**config.mk**
```make
export PLATFORM = asap7
export DESIGN_NAME = serial_adder
export DESIGN_NICKNAME = d
export VERILOG_FILES = /design/src/rtl/adder_pkg.sv /design/src/rtl/fa_cell.sv /design/src/rtl/serial_adder.sv
export SDC_FILE = /design/constraint.sdc
export NUM_CORES = 1
export LEC_CHECK = 0
export BUFFER_PORTS_ARGS = -buffer_cell BUFx2_ASAP7_75t_R
export CAP_MARGIN = 20
export CELL_PAD_IN_SITES_DETAIL_PLACEMENT = 0
export CELL_PAD_IN_SITES_GLOBAL_PLACEMENT = 1
export CORE_MARGIN = 2
export CORE_UTILIZATION = 45
export CORNER = TC
export DETAILED_ROUTE_END_ITERATION = 10
export PLACE_DENSITY_LB_ADDON = 0.1
export SLEW_MARGIN = 20
export SYNTH_ARGS = -nofsm -noshare
export SYNTH_HDL_FRONTEND = slang
export SYNTH_HIERARCHICAL = 1
export SYNTH_MINIMUM_KEEP_SIZE = 0
export SYNTH_SLANG_ARGS = --single-unit
```
**constraint.sdc**
```tcl
# times in ps, capacitances in fF
create_clock -name clk -period 240 [get_ports clk]
set_input_delay 12 -clock clk [delete_from_list [all_inputs] [get_ports clk]]
set_output_delay 12 -clock clk [all_outputs]
set_load 5 [all_outputs]
```
**src/rtl/adder_pkg.sv**
```systemverilog
// rtl/adder_pkg.sv - shared types and defaults for the serial adder
package adder_pkg;

  // Default operand width for the arithmetic library serial adder
  localparam int ADDER_WIDTH_DEF = 8;

  // Controller states: waiting, shifting bits, one-cycle completion
  typedef enum logic [1:0] {
    IDLE = 2'd0,
    RUN  = 2'd1,
    DONE = 2'd2
  } state_t;

endpackage

```
**src/rtl/fa_cell.sv**
```systemverilog
// rtl/fa_cell.sv - combinational 1-bit full adder
module fa_cell (
  input  logic a,
  input  logic b,
  input  logic c,
  output logic sum,
  output logic carry
);

  logic p;

  // Propagate term is shared between sum and carry
  assign p     = a ^ b;
  assign sum   = p ^ c;
  assign carry = (a & b) | (c & p);

endmodule

```
**src/rtl/serial_adder.sv**
```systemverilog
// rtl/serial_adder.sv - bit-serial WIDTH-bit adder with start/busy/done handshake
module serial_adder
  import adder_pkg::*;
#(
  parameter int WIDTH = ADDER_WIDTH_DEF
) (
  input  logic             clk,
  input  logic             rst,
  input  logic             start,
  input  logic [WIDTH-1:0] a,
  input  logic [WIDTH-1:0] b,
  input  logic             cin,
  output logic             busy,
  output logic             done,
  output logic [WIDTH-1:0] sum,
  output logic             cout,
  output logic             ovf
);

  localparam int            CW     = $clog2(WIDTH);
  localparam logic [CW-1:0] LAST   = CW'(WIDTH - 1);
  localparam logic [CW-1:0] PENULT = CW'(WIDTH - 2);

  state_t state_q;
  state_t state_d;

  logic [WIDTH-1:0] a_sh;
  logic [WIDTH-1:0] b_sh;
  // Holds the WIDTH-1 sum bits produced so far; the final bit comes straight from the cell
  logic [WIDTH-2:0] s_sh;
  logic             carry_q;
  logic             c_msb_q;
  logic [CW-1:0]    cnt_q;

  logic [WIDTH-1:0] sum_q;
  logic             cout_q;
  logic             ovf_q;

  logic             cell_sum;
  logic             cell_carry;
  logic             load;
  logic             in_run;

  // The one and only arithmetic element: LSBs of both operands plus the running carry
  fa_cell u_fa (
    .a     (a_sh[0]),
    .b     (b_sh[0]),
    .c     (carry_q),
    .sum   (cell_sum),
    .carry (cell_carry)
  );

  assign in_run = (state_q == RUN);
  assign load   = start && ((state_q == IDLE) || (state_q == DONE));

  // State register; reset wins over any start in the same cycle
  always_ff @(posedge clk) begin
    if (rst) begin
      state_q <= IDLE;
    end else begin
      state_q <= state_d;
    end
  end

  // Next state: accept only from IDLE/DONE, leave RUN after the last bit
  always_comb begin
    state_d = state_q;
    unique case (state_q)
      IDLE: begin
        if (start) state_d = RUN;
      end
      RUN: begin
        if (cnt_q == LAST) state_d = DONE;
      end
      DONE: begin
        state_d = start ? RUN : IDLE;
      end
      default: state_d = IDLE;
    endcase
  end

  // Handshake outputs decode directly from the state flop, so they are glitch-free and input-independent
  always_comb begin
    busy = 1'b0;
    done = 1'b0;
    unique case (state_q)
      RUN:     busy = 1'b1;
      DONE:    done = 1'b1;
      default: ;
    endcase
  end

  // Operand/sum shifting, carry chain, bit counter and result capture
  always_ff @(posedge clk) begin
    if (rst) begin
      a_sh    <= '0;
      b_sh    <= '0;
      s_sh    <= '0;
      carry_q <= 1'b0;
      c_msb_q <= 1'b0;
      cnt_q   <= '0;
      sum_q   <= '0;
      cout_q  <= 1'b0;
      ovf_q   <= 1'b0;
    end else if (load) begin
      a_sh    <= a;
      b_sh    <= b;
      carry_q <= cin;
      cnt_q   <= '0;
    end else if (in_run) begin
      a_sh    <= a_sh >> 1;
      b_sh    <= b_sh >> 1;
      s_sh    <= (WIDTH-1)'({cell_sum, s_sh} >> 1);
      carry_q <= cell_carry;
      cnt_q   <= cnt_q + CW'(1);
      // Carry out of bit WIDTH-2 is the carry into the MSB, needed for signed overflow
      if (cnt_q == PENULT) begin
        c_msb_q <= cell_carry;
      end
      // Results are only touched here, so they hold through IDLE and the next RUN
      if (cnt_q == LAST) begin
        sum_q  <= {cell_sum, s_sh};
        cout_q <= cell_carry;
        ovf_q  <= c_msb_q ^ cell_carry;
      end
    end
  end

  assign sum  = sum_q;
  assign cout = cout_q;
  assign ovf  = ovf_q;

endmodule

```
**asap7_excerpts/config.mk**
```make
# Excerpt of asap7/config.mk
# The design's config.mk overrides what is set with ?=.
export DONT_USE_CELLS          = *x1p*_ASAP7* *xp*_ASAP7*
export DONT_USE_CELLS          += SDF* ICG*
export MIN_ROUTING_LAYER       ?= M2
export MIN_CLK_ROUTING_LAYER   ?= M4
export MAX_ROUTING_LAYER       ?= M7
```
**asap7_excerpts/tech.lef**
```lef
# Excerpt of asap7/lef/asap7_tech_1x_201209.lef
LAYER M1
  TYPE ROUTING ;
  DIRECTION VERTICAL ;
  PITCH 0.036 ;
  WIDTH 0.018 ;
END M1
LAYER M2
  TYPE ROUTING ;
  DIRECTION HORIZONTAL ;
  WIDTH 0.018 ;
  PITCH 0.045 0.036 ;
END M2
LAYER M3
  TYPE ROUTING ;
  DIRECTION VERTICAL ;
  PITCH 0.036 ;
  WIDTH 0.018 ;
END M3
LAYER M4
  TYPE ROUTING ;
  DIRECTION HORIZONTAL ;
  PITCH 0.048 ;
  WIDTH 0.024 ;
END M4
LAYER M5
  TYPE ROUTING ;
  DIRECTION VERTICAL ;
  PITCH 0.048 ;
  WIDTH 0.024 ;
END M5
LAYER M6
  TYPE ROUTING ;
  DIRECTION HORIZONTAL ;
  PITCH 0.064 ;
  WIDTH 0.032 ;
END M6
LAYER M7
  TYPE ROUTING ;
  DIRECTION VERTICAL ;
  PITCH 0.064 ;
  WIDTH 0.032 ;
  TYPE ROUTING ;
  DIRECTION VERTICAL ;
END M7
# Excerpt of asap7/lef/asap7sc7p5t_28_R_1x_220121a.lef
SITE asap7sc7p5t
  CLASS CORE ;
  SIZE 0.054 BY 0.270 ;
END asap7sc7p5t
```
**asap7_excerpts/setRC.tcl**
```tcl
# Excerpt of asap7/setRC.tcl
# kohm/um and fF/um, for estimates until the routed wires are extracted.
set_layer_rc -layer M2 -resistance 4.62311E-02 -capacitance 1.84542E-01
set_layer_rc -layer M3 -resistance 3.63251E-02 -capacitance 1.53955E-01
set_layer_rc -layer M4 -resistance 2.03083E-02 -capacitance 1.89434E-01
set_layer_rc -layer M5 -resistance 1.93005E-02 -capacitance 1.71593E-01
set_layer_rc -layer M6 -resistance 1.18619E-02 -capacitance 1.76146E-01
set_layer_rc -layer M7 -resistance 1.25311E-02 -capacitance 1.47030E-01
set_wire_rc -signal -resistance 3.23151E-02 -capacitance 1.73323E-01
set_wire_rc -clock -resistance 5.13971E-02 -capacitance 1.44549E-01
```
**asap7_excerpts/cells.lib**
```liberty
/* Excerpt of the cell library that the flow read, with its values unchanged. It holds, for a
   selection of cell families, the type with the most instances after synthesis (run 1). Some cells
   of the worst setup path after layout (run 1) are included. Some of that path's arcs have their
   delay table, in full. Further tables are examples, with their first few index points only. Units
   and nominal conditions, the same in each file, are given once. Everything else is left out. */
/* asap7/lib/NLDM/asap7sc7p5t_AO_RVT_TT_nldm_211120.lib.gz */
library (asap7sc7p5t_AO_RVT_TT_nldm_211120) {
  delay_model : table_lookup;
  capacitive_load_unit (1,ff);
  leakage_power_unit : "1pW";
  time_unit : "1ps";
  voltage_unit : "1V";
  nom_temperature : 25;
  nom_voltage : 0.7;
  operating_conditions (PVT_0P7V_25C) {
    process : 1;
    temperature : 25;
    voltage : 0.7;
  }
  cell (AO32x1_ASAP7_75t_R) {
    area : 0.11664;
    leakage_power () {
      value : 118.948;
    }
    pin (Y) {
      direction : output;
      function : "(A1 * A2 * A3) + (B1 * B2)";
    }
    pin (A1) {
      direction : input;
      capacitance : 0.502399;
    }
    pin (A2) {
      direction : input;
      capacitance : 0.416872;
    }
    pin (A3) {
      direction : input;
      capacitance : 0.465327;
    }
    pin (B1) {
      direction : input;
      capacitance : 0.443051;
    }
    pin (B2) {
      direction : input;
      capacitance : 0.401133;
    }
  }
}
/* asap7/lib/NLDM/asap7sc7p5t_INVBUF_RVT_TT_nldm_220122.lib.gz */
library (asap7sc7p5t_INVBUF_RVT_TT_nldm_211120) {
  lu_table_template (delay_template_7x7_x1) {
    variable_1 : input_net_transition;
    variable_2 : total_output_net_capacitance;
  }
  cell (BUFx3_ASAP7_75t_R) {
    area : 0.08748;
    pin (Y) {
      direction : output;
      function : "A";
      timing () {
        related_pin : "A";
        timing_sense : positive_unate;
        timing_type : combinational;
        cell_fall (delay_template_7x7_x1) {
          index_1 ("5, 10, 20, 40, 80, 160, 320");
          index_2 ("1.44, 2.88, 5.76, 11.52, 23.04, 46.08, 92.16");
          values ( \
            "16.6395, 18.8667, 22.6254, 29.2754, 41.9648, 67.0208, 116.975", \
            "18.3329, 20.5664, 24.3236, 30.9962, 43.6936, 68.7655, 118.733", \
            "22.0225, 24.2364, 27.9728, 34.4761, 47.1618, 72.2073, 122.171", \
            "28.2286, 30.5576, 34.4179, 41.1153, 53.6814, 78.6843, 128.637", \
            "36.802, 39.3076, 43.3931, 50.3196, 63.009, 88.0221, 137.98", \
            "48.5232, 51.374, 55.7983, 62.9923, 75.8811, 100.929, 150.946", \
            "64.3952, 67.6884, 72.6856, 80.5673, 93.6845, 118.575, 168.232" \
          );
        }
      }
    }
    pin (A) {
      direction : input;
      capacitance : 0.62959;
    }
  }
  cell (INVx1_ASAP7_75t_R) {
    area : 0.04374;
    leakage_power () {
      value : 51.1588;
    }
    pin (Y) {
      direction : output;
      function : "!A";
    }
    pin (A) {
      direction : input;
      capacitance : 0.619928;
    }
  }
}
/* asap7/lib/NLDM/asap7sc7p5t_SEQ_RVT_TT_nldm_220123.lib */
library (asap7sc7p5t_SEQ_RVT_TT_nldm_220123) {
  power_lut_template (passive_power_template_7x1) {
    variable_1 : input_transition_time;
  }
  cell (DFFHQNx1_ASAP7_75t_R) {
    area : 0.2916;
    leakage_power () {
      value : 229.737;
    }
    pin (QN) {
      direction : output;
      function : "IQN";
    }
    pin (CLK) {
      direction : input;
      capacitance : 0.474736;
      internal_power () {
        when : "(!D * !QN)";
        fall_power (passive_power_template_7x1) {
          index_1 ("5, 10");
          values ( \
            "0.573837, 0.570405" \
          );
        }
      }
    }
    pin (D) {
      direction : input;
      capacitance : 0.558822;
    }
    ff (IQN,IQNN) {
      clocked_on : "CLK";
      next_state : "!D";
    }
  }
}
/* asap7/lib/NLDM/asap7sc7p5t_SIMPLE_RVT_TT_nldm_211120.lib.gz */
library (asap7sc7p5t_SIMPLE_RVT_TT_nldm_211120) {
  lu_table_template (delay_template_7x7_x1) {
    variable_1 : input_net_transition;
    variable_2 : total_output_net_capacitance;
  }
  cell (AND2x2_ASAP7_75t_R) {
    area : 0.08748;
    leakage_power () {
      value : 149.786;
    }
    pin (Y) {
      direction : output;
      function : "(A * B)";
      timing () {
        related_pin : "B";
        timing_sense : positive_unate;
        timing_type : combinational;
        cell_rise (delay_template_7x7_x1) {
          index_1 ("5, 10, 20, 40, 80, 160, 320");
          index_2 ("1.44, 2.88, 5.76, 11.52, 23.04, 46.08, 92.16");
          values ( \
            "19.3874, 22.9997, 29.2926, 41.028, 63.9819, 109.645, 200.823", \
            "21.042, 24.6474, 30.9179, 42.684, 65.5665, 111.298, 202.421", \
            "24.0901, 27.6689, 33.958, 45.7099, 68.6626, 114.338, 205.529", \
            "29.1856, 32.8519, 39.2134, 50.9233, 73.883, 119.549, 210.757", \
            "35.9253, 39.6315, 46.0417, 57.8838, 80.9535, 126.654, 217.862", \
            "44.7857, 48.6958, 55.1477, 66.9493, 90.0904, 136.087, 227.247", \
            "55.5272, 59.9823, 66.7524, 78.5316, 101.355, 147.208, 238.648" \
          );
        }
      }
    }
    pin (A) {
      direction : input;
      capacitance : 0.483326;
    }
    pin (B) {
      direction : input;
      capacitance : 0.526322;
    }
  }
  cell (NAND2x2_ASAP7_75t_R) {
    area : 0.1458;
    pin (Y) {
      direction : output;
      function : "(!A) + (!B)";
      timing () {
        related_pin : "A";
        timing_sense : negative_unate;
        timing_type : combinational;
        cell_rise (delay_template_7x7_x1) {
          index_1 ("5, 10, 20, 40, 80, 160, 320");
          index_2 ("1.44, 2.88, 5.76, 11.52, 23.04, 46.08, 92.16");
          values ( \
            "10.308, 13.3441, 19.0595, 30.568, 53.4593, 99.1586, 190.513", \
            "12.0015, 14.9962, 20.89, 32.3737, 55.2773, 100.898, 192.259", \
            "15.6461, 18.69, 24.5359, 36.0475, 58.9927, 104.532, 195.885", \
            "21.1904, 25.2834, 32.0861, 43.7188, 66.3631, 112.205, 203.298", \
            "28.903, 34.6813, 43.8463, 58.3173, 81.7271, 126.992, 217.873", \
            "40.2223, 47.9293, 60.3941, 80.5302, 110.895, 157.637, 248.58", \
            "56.9282, 67.1518, 84.3181, 111.403, 153.341, 214.891, 310.729" \
          );
        }
      }
    }
    pin (A) {
      direction : input;
      capacitance : 1.92205;
    }
    pin (B) {
      direction : input;
      capacitance : 2.03952;
    }
  }
  cell (OR3x1_ASAP7_75t_R) {
    area : 0.08748;
    leakage_power () {
      value : 98.7865;
    }
    pin (Y) {
      direction : output;
      function : "(A) + (B) + (C)";
    }
    pin (A) {
      direction : input;
      capacitance : 0.591509;
    }
    pin (B) {
      direction : input;
      capacitance : 0.553062;
    }
    pin (C) {
      direction : input;
      capacitance : 0.553348;
    }
  }
}
```
# Cells and area after synthesis (run 1), for the excerpt's cell types
# synth_cells_by_type
cell	count	area_um2
DFFHQNx1	40	11.664
INVx1	35	1.531
AO32x1	15	1.750
AND2x2	15	1.312
OR3x1	15	1.312
BUFx3	3	0.262
NAND2x2	1	0.146
types not in the excerpt (22)	99	10.848
total	223	28.825

# Slew, load and delay along the final worst setup path (run 1)
# Loads are pin plus wire capacitance. Wire resistance can move a delay away from a plain table lookup.
# layout_path_start
path_kind	register to register
launch_clock_arrival_ps	51.8
# layout_arcs
cell	pins	edge_in_out	input_wire_delay_ps	in_slew_ps	fanout	output_load_fF	cell_delay_ps	t_out_ps
DFFHQNx1	CLK to QN	rise to fall	0.0	33.9	2	2.48	65.5	117.2
BUFx3	A to Y	fall to fall	0.1	32.7	2	1.99	26.8	144.1
BUFx6f	A to Y	fall to fall	0.2	10.1	12	9.28	21.7	166.0
NAND2x2	A to Y	fall to rise	1.1	16.7	8	5.63	22.9	190.0
AND2x2	B to Y	rise to rise	0.3	32.5	15	10.48	46.2	236.5
AO32x1	A1 to Y	rise to rise	1.5	53.5	1	0.73	34.2	272.1
# layout_path_end
arrival_ps	272.2
t_required_ps	281.1
slack_ps	8.9

==> impl_metrics.tcl, run 1 <==
set metrics [dict create \
    status "finished clean" \
    grt_max_degree 38 \
    hold_viol 0 \
    max_stage_delay_ps 65 \
    cpMaxStageDelayCell "DFFHQNx1" \
    ant_nets 0 \
    clk_latency_ps 54 \
    cts_tree "done" \
    arrival_ps 272 \
    area_growth_pct 22.3 \
    whs_ps 5.74 \
    drtIter0Drc 111 \
    worst-setup-path-type "register to register" \
    fp.dieW_um 12.0 \
    grt_overflow 0 \
    grt.busiest_layer "M2" \
    wl_um 568 \
    hold_path.class "input pin to register" \
    fin_tns_setup_ps 0 \
    cap_violations 0 \
    dp_hpwl_um 392 \
    finalMaxSlewViolations 0 \
    power.density_nw_per_um2 11500 \
    vias_per_cell 6.43 \
    fin_nets 302 \
    gp_congestion 0.550 \
    yosys.area.top_type_share 0.405 \
    io_buffers 31 \
    syn-mean-instance-area_um2 0.129 \
    core-area_um2 62.2 \
    crit_chain "BUFx3 > BUFx6f > NAND2x2 > AND2x2 > AO32x1" \
    required_ps 281 \
    cts_max_path_buffers 2 \
    drcViolationCount 0 \
    finClkSkew_ps 4.81 \
    antenna_cells 0 \
    dr.pass1.iters 3 \
    final_core_util 0.567 \
    die_area_um2 144 \
    synth_cells 223 \
    yosys_warnings 33 \
    post_dp_cell_area_um2 32.4 \
    crit_path_end_kind "register" \
    cts_made_buffers 5 \
    grt_use_m3 0.0912 \
    grt_pass1_vias 1980 \
    syn-cell-area_um2 28.8 \
    setup_viol_count_final 0 \
    ys_seq_elements 40 \
    clock_sinks 40 \
    relSlewSlack 0.691 \
    cp_max_fo 15 \
    peakVddDrop_mv 2.44 \
    drive_gt1_frac 0.420 \
    htreeDepth 2 \
    yosys-top-cells-area "DFFHQNx1 40%, AOI211x1 7.3%, AO32x1 6.1%" \
    start_util 0.464 \
    tightestPinTransition_ps 99.0 \
    rsz0062_at_grt "false" \
    grt_usage 0.0483 \
    period_minus_slack_ps 231 \
    fmax_ghz 4.33 \
    clk_transition_reported_paths_ps 37 \
    min_period_over_period 0.963 \
    grtUsagem2 0.111 \
    power.leakage_nw 30.4 \
    grt_util_m4 0.0200 \
    wl_per_cell_um 1.68 \
    cts-root-buf "BUFx2" \
    fp-row-count 29 \
    synth.distinct_cells 29 \
    final_area_um2 35.3 \
    grt_first_pass_wirelength_um 946 \
    start_kind "register" \
    synth_nets 244 \
    yosys.area.top_type "DFFHQNx1" \
    die_h_um 12.0 \
    vias 2180 \
    io_pins 32 \
    ys_seq_area_frac 0.405 \
]
[sequential cells by signal (all words and copies together) (netlist names)]
name     flops
cnt_q        3
ovf          1
b_sh         8
a_sh         8
c_msb_q      1
cout         1
sum          8
state_q      2
s_sh         7
carry_q      1
[metrics by stage]
step,worst slack (ps),power [W],std cells
2_1_floorplan,27.1,0.000286,223
4_1_cts,1.11,0.000402,331
6_report,8.91,0.000406,339
3_5_place_dp,19.0,0.000299,305
5_1_grt,0.462,0.000417,339
3_3_place_gp,22.3,0.000299,305
[cells in the mapped netlist]
cell and number:
OR4x1 2, OAI21x1 1, BUFx6f 2, AO32x1 15
INVx2 1, NOR2x1 3, OA211x2 9, DFFHQNx1 40
NOR3x1 1, AND3x1 10, FAx1 1, OA21x2 6
OR5x1 1, AND2x2 15, INVx1 35, NAND2x1 3
OR2x2 1, AOI211x1 12, BUFx3 3, BUFx2 15
AND5x1 2, OA31x2 1, INVx3 2, AND4x1 8
OR3x1 15, NAND2x2 1, AO31x2 2, AO21x1 15
XNOR2x2 1
[area by class of cell]
class	count	area, µm²
Timing Repair Buffer	71	5.67
Fill cell	352	26.9
Tap cell	58	1.69
Clock buffer	7	0.642
Sequential cell	40	11.7
Inverter	38	1.75
Multi-Input combinational cell	125	13.8
[where the power goes]
| group | total (W) | internal (W) | leakage [nW] | switching, W |
|---|---|---|---|---|
| clock | 0.000106 | 0.0000428 | 0.716 | 0.0000630 |
| sequential | 0.000217 | 0.000212 | 8.92 | 0.00000561 |
| combinational | 0.0000828 | 0.0000447 | 20.8 | 0.0000380 |
[logic make-up after synthesis]
kind of cell,Yosys count,share of synthesized area
xor gates and xnor gates,1,0.00556
adders and majority gates,1,0.00708
buffers and inverters,58,0.117
AOI/OAI and AO/OA,61,0.265
and+or+nand+nor,62,0.201
DFF,40,0.405
[critical path: cells and delay by family, from the launching register on]
family          cells  cell delay, ps
flops               1              65
compound gates      1              34
simple gates        2              69
buf+inv             2              49
[cell usage in the layout, fill, tap and decap left out, types with 3 or more instances in the layout]
master    count
AOI211x1     12
AND2x2       15
AO21x1       15
AO32x1       15
NOR2x1        3
AND3x1       10
AND4x1        8
DFFHQNx1     40
INVx1        35
OA211x2       9
BUFx3        15
OR3x1        15
INVx3         3
BUFx2        59
OA21x2        6
[final timing paths]
path,slack [ps],to,cells past startpoint,from
worst max register to register,9,a_sh[3],5,state_q[0]
worst min-delay path,6,b_sh[5],4,b[5]
worst max-delay path,9,a_sh[3],5,state_q[0]
worst min register to register,57,sum[5],1,sum[5]
[per-layer routing]
| layer | up-vias | routed length [µm] | share of wire |
|---|---|---|---|
| M2 | 1161 | 240 | 0.42 |
| M5 | 0 | 18 | 0.032 |
| M7 | - | 0 | 0 |
| M4 | 22 | 43 | 0.076 |
| M3 | 104 | 266 | 0.47 |
| M6 | 0 | 0 | 0 |
| M1 | 893 | - | - |
[what timing repair did]
item,in CTS,in global routing
hold buffers,18,4
endpoints found under the hold margin,29,2
gates cloned,0,0
setup endpoints to repair,1,1
setup buffers,1,4
pin swaps,0,1
gates resized for setup,3,0
(Power assumes the default switching activity.)
==> run 2: changes to the inputs <==
--- a/config.mk
+++ b/config.mk
@@ -13,7 +13,7 @@
 export CORE_UTILIZATION = 45
 export CORNER = TC
 export DETAILED_ROUTE_END_ITERATION = 10
-export PLACE_DENSITY_LB_ADDON = 0.1
+export PLACE_DENSITY = 0.85
 export SLEW_MARGIN = 20
 export SYNTH_ARGS = -nofsm -noshare
 export SYNTH_HDL_FRONTEND = slang
==> constraint.sdc (replaced) <==
# times in ps, capacitances in fF
create_clock -name clk -period 240 [get_ports clk]
set_input_delay 36 -clock clk [delete_from_list [all_inputs] [get_ports clk]]
set_output_delay 36 -clock clk [all_outputs]
set_load 5 [all_outputs]
==> impl_metrics.tcl, run 2 (synthesis gave the netlist of run 1 again) <==
set metrics [dict create \
    relSlewSlack 0.702 \
    status "finished clean" \
    fin_nets 283 \
    final_common_cell "DFFHQNx1" \
    gp_congestion 0.543 \
    post_dp_cell_area_um2 32.3 \
    grt.busiest_layer "M2" \
    cap_violations 0 \
    grt_pass1_vias 1943 \
    grt_util_m4 0.0189 \
    die_area_um2 144 \
    htreeDepth 2 \
    finClkSkew_ps 6.50 \
    clk_latency_ps 56 \
    fp-row-count 29 \
    fp.dieW_um 12.0 \
    clk_transition_reported_paths_ps 42 \
    vias 2105 \
    cts_tree "done" \
    dp_hpwl_um 376 \
    cp_max_fo 2 \
    fmax_ghz 4.28 \
    hold_buffers 0 \
    period_minus_slack_ps 234 \
    drcViolationCount 0 \
    dr.pass1.iters 3 \
    setup_slack_ps 6.09 \
    ant_nets 0 \
    hold_path.class "input pin to register" \
    final_cell_mix "40 x DFFHQNx1, 35 x INVx1, 35 x BUFx2" \
    clock_sinks 40 \
    die_h_um 12.0 \
    antenna_cells 0 \
    finalMaxSlewViolations 0 \
    grt_first_pass_wirelength_um 927 \
    hold_viol 0 \
    grt_use_m3 0.0949 \
    cts_made_buffers 5 \
    io_pins 32 \
    power.leakage_nw 30.6 \
    final_area_um2 34.4 \
    cts_max_path_buffers 2 \
    min_period_over_period 0.975 \
    grt_overflow 0 \
    power.density_nw_per_um2 12900 \
    worst-setup-path-type "register to output port" \
    io_buffers 31 \
    core-area_um2 62.2 \
    grt_max_degree 19 \
    vias_per_cell 6.56 \
    combinationalPowerShare 0.170 \
    tightestPinTransition_ps 95.2 \
    wl_um 579 \
    power_frac_seq 0.491 \
    wl_per_cell_um 1.80 \
    setup_viol_count_final 0 \
    crit_path_end_kind "output port" \
    start_util 0.464 \
    drive_gt1_frac 0.380 \
    grt_usage 0.0478 \
    start_kind "register" \
    clkPwrFrac 0.339 \
    power.switching_w 0.000111 \
    peakVddDrop_mv 4.68 \
    area_growth_pct 19.4 \
    grtUsagem2 0.101 \
    required_ps 204 \
    power.total_w 0.000442 \
    arrival_ps 198 \
    internal_power_w 0.000332 \
    pre_cts_ws_ps 18.8 \
    cts-root-buf "BUFx2" \
    swShare 0.250 \
    drtIter0Drc 41 \
]
[run 2: path summary, 6_finish.rpt]
| path | startpoint | endpoint | slack [ps] | depth (start not counted) |
|---|---|---|---|---|
| worst max register to register | state_q[1] | sum[2] | 13 | 5 |
| worst min-delay path | b[7] | b_sh[7] | 9 | 2 |
| worst min register to register | sum[6] | sum[6] | 57 | 1 |
| worst max-delay path | state_q[0] | busy | 6 | 5 |
[run 2: power groups by stage]
stage / logic (W) / clock network, W / registers [W]
floorplan: 0.0000613 / 0 / 0.000225
global placement: 0.0000712 / 0 / 0.000226
detailed placement: 0.0000712 / 0 / 0.000226
CTS: 0.0000749 / 0.000151 / 0.000217
global route: 0.0000793 / 0.000156 / 0.000217
finish: 0.0000754 / 0.000150 / 0.000217
[run 2: timing repair]
| item | in CTS | in global routing |
|---|---|---|
| endpoints found under the setup margin | 2 | 1 |
| setup buffers | 7 | 0 |
| gates cloned | 3 | 0 |
| gates resized for setup | 7 | 2 |
[run 2: area by class of cell]
cell class	count	area, µm²
Fill cell	348	27.7
Multi-Input combinational cell	125	13.8
Sequential cell	40	11.7
Timing Repair Buffer	51	4.30
Inverter	38	1.79
Tap cell	58	1.69
Clock buffer	7	1.01
Clock inverter	1	0.0729
Timing Repair inverter	1	0.0437
[run 2: layer usage]
layer  up-vias  wire length (µm)
M3         115               284
M2        1104               218
M4          30                49
M6           0                 0
M1         856                 -
M7           -                 0
M5           0                26
[run 2: worst max-delay path, cell delays in order (launching register included)]
cell and delay [ps]:
DFFHQNx1 64, BUFx3 27, INVx3 10, NAND2x2 9, INVx1 8, BUFx3 22
[run 2: stage by stage]
step                cells  utilization  hold WS (ps)  TNS, ps
floorplan             223            -          52.8        0
global placement      303        0.519          58.0        0
detailed placement    303        0.519          58.6        0
CTS                   321        0.552          7.52        0
global route          321        0.554          4.79   -0.527
finish                321        0.554          8.71        0
==> run 3: changes to the inputs <==
==> constraint.sdc (replaced) <==
# times in ps, capacitances in fF
create_clock -name clk -period 240 [get_ports clk]
set_input_delay 24 -clock clk [delete_from_list [all_inputs] [get_ports clk]]
set_output_delay 24 -clock clk [all_outputs]
set_load 5 [all_outputs]
==> impl_metrics.tcl, run 3 (synthesis gave the netlist of run 1 again) <==
set metrics [dict create \
    die_h_um 12.0 \
    fin_tns_setup_ps 0 \
    core-area_um2 62.2 \
    vias_per_cell 6.34 \
    die_area_um2 144 \
    gp_congestion 0.546 \
    grt_overflow 0 \
    rsz0062_at_grt "false" \
    grt_usage 0.0473 \
    final_common_cell "BUFx2" \
    grt_first_pass_wirelength_um 928 \
    peakVddDrop_mv 3.28 \
    fmax_ghz 4.33 \
    worst-setup-path-type "register to output port" \
    cts-root-buf "BUFx2" \
    setup_viol_count_final 0 \
    cts_tree "done" \
    finClkSkew_ps 6.16 \
    clk_transition_reported_paths_ps 36 \
    required_ps 216 \
    relSlewSlack 0.691 \
    fp-row-count 29 \
    tightestPinTransition_ps 98.9 \
    cap_violations 0 \
    min_period_over_period 0.963 \
    fillers 311 \
    antenna_cells 0 \
    grt_pass1_vias 2051 \
    wl_per_cell_um 1.66 \
    finalMaxSlewViolations 0 \
    hold_viol 0 \
    grt_max_degree 19 \
    drtIter0Drc 81 \
    area_growth_pct 24.2 \
    vias 2155 \
    htreeDepth 2 \
    drive_gt1_frac 0.426 \
    grtUsagem2 0.105 \
    hold_path.class "input pin to register" \
    fin_nets 302 \
    clock_sinks 40 \
    start_kind "register" \
    cts_made_buffers 5 \
    period_minus_slack_ps 231 \
    power.density_nw_per_um2 12500 \
    wl_um 565 \
    final_area_um2 35.8 \
    grt.busiest_layer "M2" \
    post_dp_cell_area_um2 32.5 \
    start_util 0.464 \
    dp_hpwl_um 390 \
    arrival_ps 207 \
    final_cell_mix "50 x BUFx2, 40 x DFFHQNx1, 34 x INVx1" \
    io_pins 32 \
    final_core_util 0.576 \
    drcViolationCount 0 \
    fp.dieW_um 12.0 \
    grt_util_m4 0.0159 \
    io_buffers 31 \
    ant_nets 0 \
    dr.pass1.iters 3 \
    status "finished clean" \
    grt_use_m3 0.0907 \
    crit_path_end_kind "output port" \
    cp_max_fo 11 \
    cts_max_path_buffers 2 \
    power.leakage_nw 32.1 \
    clk_latency_ps 55 \
]
-- run 3: power breakdown --
group | total (W) | leakage [nW] | switching, W | internal [W]
Combinational | 0.0000801 | 21.7 | 0.0000376 | 0.0000425
Clock | 0.000150 | 1.44 | 0.0000680 | 0.0000816
Sequential | 0.000217 | 8.92 | 0.00000598 | 0.000211
Total | 0.000447 | 32.1 | 0.000112 | 0.000336
-- run 3: critical path, cell delays in order, from the launching register on --
cell,delay [ps]
DFFHQNx1,75
BUFx6f,33
AND2x2,22
BUFx3,22
-- run 3: final timing paths --
kind                   start  endpoint  slack [ps]  cells past startpoint
setup / recovery  state_q[0]      done           9                      3
hold / removal          b[0]   b_sh[0]           2                      3
setup reg to reg     a_sh[0]    sum[7]          15                      5
hold reg to reg       sum[5]    sum[5]          57                      1
-- run 3: repair_timing --
action / CTS / global route
pin swaps: 0 / 0
setup buffers: 3 / 7
hold buffers: 9 / 6
gates resized for setup: 7 / 1
cloned: 1 / 0
setup endpoints to repair: 2 / 2
endpoints found under the hold margin: 9 / 6
-- run 3: final cells by class --
cell class | count | area, µm² | area share
clock inverters | 1 | 0.0729 | 0.00204
well taps | 58 | 1.69 | 0.0472
multi-input cells | 125 | 13.8 | 0.386
flip-flops and latches | 40 | 11.7 | 0.326
repair buffers | 70 | 5.70 | 0.159
clock buffers | 7 | 1.01 | 0.0281
repair inverters | 1 | 0.0583 | 0.00163
inverters | 38 | 1.78 | 0.0497
-- run 3: stage by stage --
| stage | setup WS, ps | hold slack [ps] | power [W] | cells |
|---|---|---|---|---|
| after floorplan | 27.1 | 40.8 | 0.000286 | 223 |
| after global placement | 17.2 | 57.8 | 0.000298 | 306 |
| after detailed placement | 16.1 | 58.5 | 0.000298 | 306 |
| after CTS | 0.809 | 0.352 | 0.000446 | 327 |
| after global routing | 0.701 | -0.124 | 0.000459 | 340 |
| final | 8.81 | 2.45 | 0.000447 | 340 |
-- run 3: routing by layer --
metal	routed length [µm]	up-vias
M1	-	894
M2	221	1143
M3	273	92
M4	43	26
M5	26	0
M6	0	0
M7	0	-
